===== src/rtl/change_dispenser_pkg.sv =====
// change_dispenser_pkg
//   Shared definitions for the change dispenser: FSM state encoding, the
//   coin selection code produced in SELECT, and the coin face values.
package change_dispenser_pkg;

  typedef enum logic [2:0] {
    ST_IDLE,
    ST_SELECT,
    ST_PULSE,
    ST_GAP,
    ST_DONE,
    ST_SHORT
  } state_t;

  // Coin chosen on the SELECT -> PULSE transition; COIN_NONE otherwise.
  typedef enum logic [1:0] {
    COIN_NONE,
    COIN_5,
    COIN_2,
    COIN_1
  } coin_t;

  localparam int COIN5 = 5;
  localparam int COIN2 = 2;
  localparam int COIN1 = 1;

endpackage


===== src/rtl/change_dispenser_pulse_timer.sv =====
// change_dispenser_pulse_timer
//   Loadable down-counter that times the eject pulse and the inter-coin gap.
//   A load of a phase of N cycles writes N-1, so o_expire (count == 0) is
//   high in the last cycle of that phase and the FSM can leave on that edge.
// Ports
//   i_clk      clock
//   i_rst_n    asynchronous active-low reset
//   i_load     load the counter this cycle
//   i_sel_gap  0: load PULSE_CYC phase, 1: load GAP_CYC phase
//   o_expire   current phase ends at the next clock edge
module change_dispenser_pulse_timer #(
  parameter int PULSE_CYC = 4,
  parameter int GAP_CYC   = 2
) (
  input  logic i_clk,
  input  logic i_rst_n,
  input  logic i_load,
  input  logic i_sel_gap,
  output logic o_expire
);

  localparam int MAXC = (PULSE_CYC > GAP_CYC) ? PULSE_CYC : GAP_CYC;
  localparam int TW   = (MAXC < 2) ? 1 : $clog2(MAXC);

  localparam logic [TW-1:0] PULSE_LD = TW'(PULSE_CYC - 1);
  localparam logic [TW-1:0] GAP_LD   = TW'(GAP_CYC - 1);

  logic [TW-1:0] r_cnt;

  always_ff @(posedge i_clk or negedge i_rst_n) begin
    if (!i_rst_n) begin
      r_cnt <= '0;
    end else if (i_load) begin
      r_cnt <= i_sel_gap ? GAP_LD : PULSE_LD;
    end else if (r_cnt != '0) begin
      r_cnt <= r_cnt - TW'(1);
    end
  end

  assign o_expire = (r_cnt == '0);

endmodule


===== src/rtl/change_dispenser.sv =====
// change_dispenser
//   Pays out a change request as timed coin-eject pulses, choosing coins
//   greedily (5, 2, 1) subject to per-denomination inventory.
// Ports
//   clk             divided system clock
//   reset           asynchronous active-low reset
//   change_valid    request strobe, taken only while ready is high
//   change_amount   amount to return in 1-unit coins
//   refill          add refill_qty to every inventory (IDLE only)
//   refill_qty      refill quantity
//   ready           high in IDLE
//   eject5/2/1      one-hot actuator drive, PULSE_CYC cycles per coin
//   done            one-cycle pulse, request fully paid
//   short_err       one-cycle pulse, request could not be completed
//   remainder       unpaid amount, held until the next accepted request
//   inv5/inv2/inv1  current coin inventories
module change_dispenser
  import change_dispenser_pkg::*;
#(
  parameter int AMT_W     = 3,
  parameter int CNT_W     = 4,
  parameter int INIT_CNT  = 8,
  parameter int PULSE_CYC = 4,
  parameter int GAP_CYC   = 2
) (
  input  logic             clk,
  input  logic             reset,
  input  logic             change_valid,
  input  logic [AMT_W-1:0] change_amount,
  input  logic             refill,
  input  logic [CNT_W-1:0] refill_qty,
  output logic             ready,
  output logic             eject5,
  output logic             eject2,
  output logic             eject1,
  output logic             done,
  output logic             short_err,
  output logic [AMT_W-1:0] remainder,
  output logic [CNT_W-1:0] inv5,
  output logic [CNT_W-1:0] inv2,
  output logic [CNT_W-1:0] inv1
);

  localparam logic [AMT_W-1:0] C5      = AMT_W'(COIN5);
  localparam logic [AMT_W-1:0] C2      = AMT_W'(COIN2);
  localparam logic [AMT_W-1:0] C1      = AMT_W'(COIN1);
  localparam logic [CNT_W-1:0] INV_RST = CNT_W'(INIT_CNT);

  state_t           r_state;
  state_t           w_next;
  coin_t            w_coin;
  logic             w_tload;
  logic             w_tsel_gap;
  logic             w_texpire;
  logic             w_accept;
  logic             w_refill_ok;
  logic [AMT_W-1:0] r_rem;
  logic [CNT_W-1:0] r_inv5, r_inv2, r_inv1;
  logic             r_ready, r_done, r_short;
  logic             r_eject5, r_eject2, r_eject1;
  logic [AMT_W-1:0] r_remainder;

  function automatic logic [CNT_W-1:0] sat_add(input logic [CNT_W-1:0] a,
                                               input logic [CNT_W-1:0] b);
    logic [CNT_W:0] s;
    s = {1'b0, a} + {1'b0, b};
    return s[CNT_W] ? {CNT_W{1'b1}} : s[CNT_W-1:0];
  endfunction

  change_dispenser_pulse_timer #(
    .PULSE_CYC (PULSE_CYC),
    .GAP_CYC   (GAP_CYC)
  ) u_timer (
    .i_clk     (clk),
    .i_rst_n   (reset),
    .i_load    (w_tload),
    .i_sel_gap (w_tsel_gap),
    .o_expire  (w_texpire)
  );

  assign w_accept    = (r_state == ST_IDLE) && change_valid;
  assign w_refill_ok = (r_state == ST_IDLE) && refill;

  always_ff @(posedge clk or negedge reset) begin
    if (!reset) r_state <= ST_IDLE;
    else        r_state <= w_next;
  end

  always_comb begin
    w_next     = r_state;
    w_coin     = COIN_NONE;
    w_tload    = 1'b0;
    w_tsel_gap = 1'b0;
    case (r_state)
      ST_IDLE: begin
        if (change_valid) w_next = ST_SELECT;
      end
      ST_SELECT: begin
        // Value <= rem is checked before choosing, so rem cannot underflow;
        // inv != 0 is checked, so inventories cannot wrap.
        if (r_rem == '0) begin
          w_next = ST_DONE;
        end else if ((r_rem >= C5) && (r_inv5 != '0)) begin
          w_coin = COIN_5;
          w_next = ST_PULSE;
        end else if ((r_rem >= C2) && (r_inv2 != '0)) begin
          w_coin = COIN_2;
          w_next = ST_PULSE;
        end else if ((r_rem >= C1) && (r_inv1 != '0)) begin
          w_coin = COIN_1;
          w_next = ST_PULSE;
        end else begin
          w_next = ST_SHORT;
        end
        if (w_next == ST_PULSE) w_tload = 1'b1;
      end
      ST_PULSE: begin
        if (w_texpire) begin
          w_next     = ST_GAP;
          w_tload    = 1'b1;
          w_tsel_gap = 1'b1;
        end
      end
      ST_GAP: begin
        if (w_texpire) w_next = ST_SELECT;
      end
      ST_DONE:  w_next = ST_IDLE;
      ST_SHORT: w_next = ST_IDLE;
      default:  w_next = ST_IDLE;
    endcase
  end

  always_ff @(posedge clk or negedge reset) begin
    if (!reset) begin
      r_rem       <= '0;
      r_inv5      <= INV_RST;
      r_inv2      <= INV_RST;
      r_inv1      <= INV_RST;
      r_ready     <= 1'b1;
      r_done      <= 1'b0;
      r_short     <= 1'b0;
      r_eject5    <= 1'b0;
      r_eject2    <= 1'b0;
      r_eject1    <= 1'b0;
      r_remainder <= '0;
    end else begin
      // Outputs are registered from the next state so they line up with it.
      r_ready <= (w_next == ST_IDLE);
      r_done  <= (w_next == ST_DONE);
      r_short <= (w_next == ST_SHORT);

      // An eject is set on entry to PULSE and held while PULSE lasts.
      r_eject5 <= (w_coin == COIN_5) || (r_eject5 && (w_next == ST_PULSE));
      r_eject2 <= (w_coin == COIN_2) || (r_eject2 && (w_next == ST_PULSE));
      r_eject1 <= (w_coin == COIN_1) || (r_eject1 && (w_next == ST_PULSE));

      if (w_accept) begin
        r_rem       <= change_amount;
        r_remainder <= change_amount;
      end

      if (w_refill_ok) begin
        r_inv5 <= sat_add(r_inv5, refill_qty);
        r_inv2 <= sat_add(r_inv2, refill_qty);
        r_inv1 <= sat_add(r_inv1, refill_qty);
      end

      case (w_coin)
        COIN_5: begin
          r_inv5 <= r_inv5 - CNT_W'(1);
          r_rem  <= r_rem - C5;
        end
        COIN_2: begin
          r_inv2 <= r_inv2 - CNT_W'(1);
          r_rem  <= r_rem - C2;
        end
        COIN_1: begin
          r_inv1 <= r_inv1 - CNT_W'(1);
          r_rem  <= r_rem - C1;
        end
        default: ;
      endcase

      if (w_next == ST_DONE)  r_remainder <= '0;
      if (w_next == ST_SHORT) r_remainder <= r_rem;
    end
  end

  assign ready     = r_ready;
  assign done      = r_done;
  assign short_err = r_short;
  assign eject5    = r_eject5;
  assign eject2    = r_eject2;
  assign eject1    = r_eject1;
  assign remainder = r_remainder;
  assign inv5      = r_inv5;
  assign inv2      = r_inv2;
  assign inv1      = r_inv1;

endmodule


===== config.mk =====
export PLATFORM = ihp-sg13g2
export DESIGN_NAME = change_dispenser
export DESIGN_NICKNAME = d
export VERILOG_FILES = /design/src/rtl/change_dispenser_pkg.sv /design/src/rtl/change_dispenser_pulse_timer.sv /design/src/rtl/change_dispenser.sv
export SDC_FILE = /design/constraint.sdc
export NUM_CORES = 1
export LEC_CHECK = 0
export ABC_AREA = 1
export BUFFER_PORTS_ARGS = -buffer_cell sg13g2_buf_2
export CAP_MARGIN = 40
export CORE_ASPECT_RATIO = 1.1
export CORE_UTILIZATION = 45
export CTS_CLUSTER_DIAMETER = 50
export DETAILED_ROUTE_END_ITERATION = 16
export PLACE_DENSITY = 0.62
export SKIP_CTS_REPAIR_TIMING = 1
export SLEW_MARGIN = 20
export SYNTH_ARGS = -nofsm -noshare
export SYNTH_HDL_FRONTEND = slang
export SYNTH_SLANG_ARGS = --single-unit

===== constraint.sdc =====
create_clock -name clk -period 3.4 [get_ports clk]
set_clock_uncertainty 0.05 [all_clocks]
set_input_delay 0.51 -clock clk [delete_from_list [all_inputs] [get_ports clk]]
set_output_delay 0.51 -clock clk [all_outputs]
set_load 0.01 [all_outputs]

==> out/qor.txt, run 1 <==
status -> completed
Synth area leader -> dfrbpq_1
Hold Path Sink -> u_timer.r_cnt[0]$_DFFE_PN0P_
clock latency at the later pin of the worst-skew pair -> 220 ps
reg-to-reg slack, setup -> 1920 ps
max-cap violations -> 0
critical path capture point type -> flip-flop
Core Rows -> 23
Area Overhead vs Synth -> 13.9%
hold crit path type -> reg -> reg
clock-pin slew on the worst setup and hold paths -> 40 ps
core box area -> 7090 sq um
RSZ-0062 raised after global routing -> false
DR WL Metal3 -> 2690 um
Post-DP HPWL -> 4910 um
Distinct cells, synth -> 24
TNS Setup -> 0 ps
first-pass GRT wire length -> 10100 um
post-synthesis register bit count -> 29
gr usage total -> 6.21%
Worst R2R End -> inv2[2]$_DFFE_PN0P_
Pwr Density -> 413 nW/um^2
synth cell count leaders -> 58 x nand2_1, 42 x inv_1, 29 x dfrbpq_1
routed vias/inst -> 5.51
Synth Instances -> 255
critical path fanouts, max -> 6
IO Port Bufs -> 31
largest net degree at the start of global routing -> 9
DR vias -> 1670
Top FF cell, synth -> dfrbpq_1
initial antenna violation count -> 0
slew margin rel. -> 89.4%
clock sink count -> 29
cell with the most instances after synthesis -> nand2_1
Final Hold Fails -> 0
hold path depth -> 1
share of the synthesized area in the top cell type -> 42.6%
Routed WL -> 6090 um
clock root buffer -> buf_4
Final Instance Area -> 3800 sq um
grt total ovfl -> 0
Final #Nets -> 313
Wirelength per Cell -> 20.1 um
ANT cells -> 0
Tcrit/Tclk final -> 43.6%
routed length on Metal4 -> 72 um
Leak -> 217 nW
Slew Limit Fails -> 0
TritonRoute pass-1 iters -> 4
R2R Path Start -> inv5[1]$_DFFE_PN0P_
slew at the pin with the worst max-slew slack -> 265 ps
Reg2Reg Depth -> 12
GP Congestion -> 0.501
Layout fillers -> 437
Placed Area -> 3650 sq um
sequential element share of the synthesized area -> 42.6%
DIE AREA -> 14700 sq um
num ports -> 32
critical path launch point type -> flip-flop
syn avg cell area -> 13.1 sq um
Iter 0 DRT Violations -> 64
Die X-Extent -> 117 um
Multi-input gate area -> 1660 sq um
Max H-tree Level -> 3
cts bufs inserted -> 9
# setup viols final -> 0
WL Metal2 -> 3330 um
vias in the first global route -> 1737
die height -> 125 um
Post-DRT Antenna Nets -> 0
CTS Buffer Depth -> 2
Synth area leaders -> dfrbpq_1 43%, nand2_1 13%, inv_1 6.9%, o21ai_1 6.8%, xor2_1 3.9%
CTS tree -> built
max-fanout violation count -> 0
critical hold path startpoint -> u_timer.r_cnt[0]$_DFFE_PN0P_
minimum clock period -> 1480 ps
Starting Density -> 47.0%
register area -> 1420 sq um
VDD IR max -> 4.95 mV
CP Class -> reg -> reg
Post-Synthesis Cell Area -> 3330 sq um
share of cells above drive strength 1 -> 18.8%
Synthesis Warnings -> 1
FMAX -> 675 MHz
hold_ws -> 235 ps
Net Count, Synth -> 266
crit path DAT -> 1520 ps
DRC -> 0
Critical Path RT -> 3440 ps
fin util -> 53.6%
tap cells -> 0
[worst max-delay path, cell delays in order, from the launching register on]
cell      delay [ps]
dfrbpq_1         230
nor2_2           100
nand3_1          110
nand2_1           80
nand2_2           90
nor2_1           150
inv_1            140
buf_1            150
nor2_1            80
a21oi_1           50
nand2_1           50
nand2_1           50
o21ai_1           40
[layer usage]
metal,track usage (%),vias up,part of all wire [%]
Metal4,0,0,1.2
Metal5,0,-,0
Metal1,-,931,-
Metal2,16.4,717,55
Metal3,9.42,22,44
[cells in the final DEF (no fill, tap or decap), types with 3 or more instances in the layout]
cell type,netlist,final
nand3b_1,3,3
buf_1,0,5
inv_1,42,45
buf_2,0,31
o21ai_1,25,25
dfrbpq_1,29,29
a21oi_1,12,12
buf_4,0,9
nand2_2,6,6
nor2_1,17,17
nand2_1,58,58
a22oi_1,6,6
nor2b_1,5,5
inv_2,3,3
nand3_1,14,14
nand2b_1,4,4
nor2_2,4,4
nor3_2,3,3
xor2_1,9,9
xnor2_1,5,5
[per-stage QoR]
step | power, mW | cells | setup WS (ps)
floorplan | 1.20 | 255 | 2040
global placement | 1.39 | 291 | 1820
detailed placement | 1.39 | 291 | 1750
CTS | 1.58 | 303 | 1900
global route | 1.69 | 303 | 1740
finish | 1.57 | 303 | 1920
[power by group]
part           total, mW  switching (mW)  internal, mW
sequential         0.760          0.0953         0.664
clock              0.184          0.0843        0.0991
combinational      0.625           0.363         0.262
[cell type report]
| cell class | count | area share [%] |
|---|---|---|
| Sequential cell | 29 | 37.4 |
| Inverter | 45 | 6.59 |
| Multi-Input combinational cell | 181 | 43.8 |
| Clock buffer | 9 | 3.44 |
| Clock inverter | 3 | 0.430 |
| Timing Repair Buffer | 36 | 8.36 |
[kinds of logic after synthesis]
kind of cell              Yosys count  synth area share, %
DFF                                29                 42.6
buffers and inverters              45                 7.51
and+or+nand+nor                   121                 30.6
AOI/OAI and AO/OA                  46                 13.2
xor gates and xnor gates           14                 6.09
[worst max path at each step]
| stage | start | to | slack (ps) | cells after the start |
|---|---|---|---|---|
| 5_1_grt | inv5[2]$_DFFE_PN0P_ | inv2[2]$_DFFE_PN0P_ | 1740 | 12 |
| 3_3_place_gp | refill | inv5[2]$_DFFE_PN0P_ | 1820 | 9 |
| 4_1_cts | inv5[0]$_DFFE_PN0P_ | inv2[2]$_DFFE_PN0P_ | 1900 | 12 |
| 3_5_place_dp | refill | inv5[2]$_DFFE_PN0P_ | 1750 | 9 |
| 2_1_floorplan | refill | inv5[2]$_DFFE_PN0P_ | 2040 | 8 |
| 6_report | inv5[1]$_DFFE_PN0P_ | inv2[2]$_DFFE_PN0P_ | 1920 | 12 |
[state kept, by name, summed over array words and instances, names as in the netlist]
name / cells
r_state: 3
u_timer.r_cnt: 2
eject5: 1
r_rem: 3
ready: 1
inv2: 4
done: 1
eject2: 1
short_err: 1
inv1: 4
inv5: 4
eject1: 1
remainder: 3
Note: power is estimated with default switching activity, not from simulation.
==> inputs of run 2 (changes only) <==
- clock period: 3.4 -> 1.5 ns (I/O delays scaled with it)
==> out/qor.txt, run 2 (synthesized netlist as in run 1, its figures left out) <==
status -> completed
clock root buffer -> buf_4
# setup viols final -> 0
Reg2Reg Depth -> 10
routed vias/inst -> 5.47
Pwr Density -> 930 nW/um^2
tap cells -> 0
Wirelength per Cell -> 20.2 um
FMAX -> 758 MHz
Die X-Extent -> 117 um
share of cells above drive strength 1 -> 19.3%
slew margin rel. -> 91.6%
Slew Limit Fails -> 0
clock latency at the later pin of the worst-skew pair -> 220 ps
hold crit path type -> in -> async
DR vias -> 1730
Post-DP HPWL -> 5140 um
Iter 0 DRT Violations -> 111
cts bufs inserted -> 9
TritonRoute pass-1 iters -> 4
slew at the pin with the worst max-slew slack -> 211 ps
critical path launch point type -> flip-flop
DP Worst Slack -> 93.5 ps
most frequent cells in the layout -> 57 x nand2_1, 45 x inv_1, 32 x buf_2
crit path DAT -> 1380 ps
Final #Nets -> 326
CTS tree -> built
die height -> 125 um
Starting Density -> 47.0%
max-cap violations -> 0
clock-pin slew on the worst setup and hold paths -> 40 ps
WL Metal2 -> 3480 um
Area Overhead vs Synth -> 17.2%
CP Class -> reg -> reg
IO Port Bufs -> 31
Leak -> 213 nW
initial antenna violation count -> 0
gr usage total -> 6.48%
Tcrit/Tclk final -> 87.9%
ANT cells -> 0
Multi-input gate area -> 1670 sq um
CTS Buffer Depth -> 2
first-pass GRT wire length -> 10500 um
routed length on Metal4 -> 131 um
Core Rows -> 23
minimum clock period -> 1320 ps
DR WL Metal3 -> 2760 um
Post-DRT Antenna Nets -> 0
GP Congestion -> 0.500
Max H-tree Level -> 3
num ports -> 32
DRC -> 0
register area -> 1420 sq um
max-fanout violation count -> 0
Layout fillers -> 438
critical path capture point type -> flip-flop
most common cell after layout, fill and taps aside -> nand2_1
grt total ovfl -> 0
largest net degree at the start of global routing -> 9
critical path fanouts, max -> 6
hold_ws -> 199 ps
core box area -> 7090 sq um
Final Hold Fails -> 0
VDD IR max -> 14.7 mV
Critical Path RT -> 1560 ps
clock sink count -> 29
vias in the first global route -> 1751
PnR worst setup slack -> 181 ps
DIE AREA -> 14700 sq um
Routed WL -> 6370 um
==> run 2: changes by cell type in the layout (fill, tap and decap cells not counted), sizes merged <==
cell | previous run | this run
buf | 45 | 58
==> run 2: per-stage QoR <==
step | TNS [ps] | total power, mW | instance area (sq um) | cells | utilization [%]
after floorplan | 0 | 2.72 | 3330 | 255 | -
after global placement | 0 | 3.22 | 3730 | 302 | 52.6
after detailed placement | 0 | 3.23 | 3730 | 302 | 52.6
final | 0 | 3.63 | 3910 | 316 | 55.1
after global routing | -4.67 | 3.93 | 3910 | 316 | 55.1
after CTS | 0 | 3.65 | 3880 | 314 | 54.7
==> run 2: final timing paths <==
check | from | end | slack [ps]
min in group clk | change_amount[1] | r_rem[1]$_DFFE_PN0P_ | 200
worst min-delay path | reset | inv1[3]$_DFFE_PN1P_ | 200
worst min register to register | remainder[2]$_DFFE_PN0P_ | remainder[2]$_DFFE_PN0P_ | 240
worst max-delay path | inv2[1]$_DFFE_PN0P_ | inv2[1]$_DFFE_PN0P_ | 180
max in group asynchronous | reset | remainder[2]$_DFFE_PN0P_ | 920
worst max register to register | inv2[1]$_DFFE_PN0P_ | inv2[1]$_DFFE_PN0P_ | 180
==> run 2: area by class of cell <==
cell class                      instances  area share [%]
Multi-Input combinational cell        181            42.7
Sequential cell                        29            36.4
Timing Repair Buffer                   49            10.8
Inverter                               45            6.41
Clock buffer                            9            3.34
Clock inverter                          3           0.418
==> run 2: critical path, stage by stage (launching register included) <==
cell	delay (ps)
dfrbpq_1	190
buf_1	140
xor2_1	160
nand2_1	90
o21ai_1	80
a21oi_1	120
o21ai_1	60
nand3b_1	150
nand3_1	70
nand2_1	60
nand2_1	40
==> run 2: power by group <==
part / internal (mW) / switching (mW)
clock network: 0.225 / 0.194
logic: 0.634 / 0.915
registers: 1.51 / 0.158
==> run 2: routing by layer <==
metal / up-vias / global-route usage (%) / part of all wire, %
Metal3: 27 / 9.59 / 43
Metal5: - / 0 / 0
Metal4: 0 / 0.0654 / 2.1
Metal1: 956 / - / -
Metal2: 747 / 17.3 / 55
==> inputs of run 3 (changes only) <==
--- a/config.mk
+++ b/config.mk
@@ -13,4 +13,5 @@
 export CTS_CLUSTER_DIAMETER = 50
 export DETAILED_ROUTE_END_ITERATION = 16
+export MAX_ROUTING_LAYER = Metal4
 export PLACE_DENSITY = 0.62
 export SKIP_CTS_REPAIR_TIMING = 1
==> constraint.sdc (replaced) <==
create_clock -name clk -period 1.5 [get_ports clk]
set_clock_uncertainty 0.05 [all_clocks]
set_input_delay 0.3 -clock clk [delete_from_list [all_inputs] [get_ports clk]]
set_output_delay 0.3 -clock clk [all_outputs]
set_load 0.01 [all_outputs]
==> out/qor.txt, run 3 (synthesized netlist as in run 1, its figures left out) <==
critical path fanouts, max -> 6
max-fanout violation count -> 0
core box area -> 7090 sq um
switching share of total power -> 35.0%
clock root buffer -> buf_4
DRC -> 0
ANT cells -> 0
minimum clock period -> 1360 ps
initial antenna violation count -> 0
P_int -> 2.38 mW
DR WL Metal3 -> 2830 um
vias in the first global route -> 1756
R2R Path Start -> inv1[1]$_DFFE_PN0P_
clock-pin slew on the worst setup and hold paths -> 40 ps
Top Metal Used -> Metal4
Area Overhead vs Synth -> 17.8%
slew at the pin with the worst max-slew slack -> 222 ps
CTS Buffer Depth -> 2
Comb pwr share -> 43.1%
Core Rows -> 23
Leak -> 210 nW
routed length on Metal4 -> 132 um
share of cells above drive strength 1 -> 19.1%
critical path launch point type -> flip-flop
tap cells -> 0
reg-to-reg slack, setup -> 140 ps
Max H-tree Level -> 3
Starting Density -> 47.0%
Die X-Extent -> 117 um
Final Hold Fails -> 0
IO Port Bufs -> 31
Iter 0 DRT Violations -> 78
status -> completed
max-cap violations -> 0
TNS Setup -> 0 ps
Layout fillers -> 439
Post-DRT Antenna Nets -> 0
Pwr Density -> 931 nW/um^2
FMAX -> 736 MHz
die height -> 125 um
clock share of power -> 11.6%
clock latency at the later pin of the worst-skew pair -> 220 ps
hold crit path type -> reg -> reg
cts bufs inserted -> 9
critical path capture point type -> flip-flop
switching power -> 1.28 mW
TritonRoute pass-1 iters -> 4
clock sink count -> 29
Post-DP HPWL -> 5120 um
gr usage total -> 9.03%
crit path from -> inv1[1]$_DFFE_PN0P_
Critical Path RT -> 1550 ps
largest net degree at the start of global routing -> 9
Tcrit/Tclk final -> 90.6%
most frequent cells in the layout -> 57 x nand2_1, 45 x inv_1, 31 x buf_2
Seq pwr share -> 45.4%
slew margin rel. -> 91.1%
CTS tree -> built
first-pass GRT wire length -> 10400 um
CP Class -> reg -> reg
routed vias/inst -> 5.50
grt total ovfl -> 0
num ports -> 32
hold path depth -> 1
DIE AREA -> 14700 sq um
VDD IR max -> 10.8 mV
Wirelength per Cell -> 20.2 um
DR vias -> 1754
GP Congestion -> 0.621
Slew Limit Fails -> 0
hold_ws -> 239 ps
most common cell after layout, fill and taps aside -> nand2_1
crit path DAT -> 1410 ps
WL Metal2 -> 3470 um
Final #Nets -> 329
Routed WL -> 6440 um
critical hold path startpoint -> u_timer.r_cnt[0]$_DFFE_PN0P_
Reg2Reg Depth -> 13
RSZ-0062 raised after global routing -> false
# setup viols final -> 0
==> run 3: cell count changes in the layout (fill, tap and decap cells not counted) <==
cell	change
buf_2	-1
dfrbpq_2	+1
dfrbpq_1	-1
buf_1	+4
==> run 3: metrics by stage <==
stage / cell area, sq um / utilization (%) / worst slack (ps) / cells / total power [mW]
3_3_place_gp: 3750 / 52.8 / 69.3 / 304 / 3.23
6_report: 3930 / 55.4 / 141 / 319 / 3.66
3_5_place_dp: 3750 / 52.8 / 64.8 / 304 / 3.24
2_1_floorplan: 3330 / - / 218 / 255 / 2.72
4_1_cts: 3890 / 54.9 / 48.1 / 316 / 3.67
5_1_grt: 3930 / 55.4 / 4.05 / 319 / 3.95
==> run 3: worst max-delay path, cell delays in order, from the launching register on <==
cell	delay [ps]
dfrbpq_2	220
nor2_2	110
nand3_1	170
nand2_2	70
nand2_2	80
nand2_1	50
nand2_2	50
nor2b_2	70
nand3_1	100
buf_4	100
nand2_2	50
inv_2	40
nand2_1	40
nand2_1	50
==> run 3: layout make-up <==
cell class	count	area, sq um	share of cell area (%)
Clock inverter	3	16.3	0.416
Inverter	45	250	6.37
Timing Repair Buffer	52	441	11.2
Clock buffer	9	131	3.32
Multi-Input combinational cell	181	1670	42.4
Sequential cell	29	1420	36.2
==> run 3: path summary, 6_finish.rpt <==
| path | end |
|---|---|
| worst max-delay path | remainder[2]$_DFFE_PN0P_ |
| worst min-delay path | u_timer.r_cnt[0]$_DFFE_PN0P_ |
| worst max register to register | remainder[2]$_DFFE_PN0P_ |
| worst min register to register | u_timer.r_cnt[0]$_DFFE_PN0P_ |
| max in group asynchronous | remainder[2]$_DFFE_PN0P_ |
| min in group asynchronous | inv5[2]$_DFFE_PN0P_ |
==> run 3: power by group through the flow <==
stage	registers [mW]	clock network, mW	logic, mW
floorplan	1.72	0	0.998
global placement	1.66	0	1.57
detailed placement	1.67	0	1.56
CTS	1.66	0.433	1.57
global route	1.69	0.468	1.79
finish	1.66	0.423	1.58
==> run 3: metal layers <==
metal   GRT usage (%)  vias up
Metal5              -        -
Metal4              0        0
Metal3           10.2       30
Metal2           16.5      767
Metal1              -      957
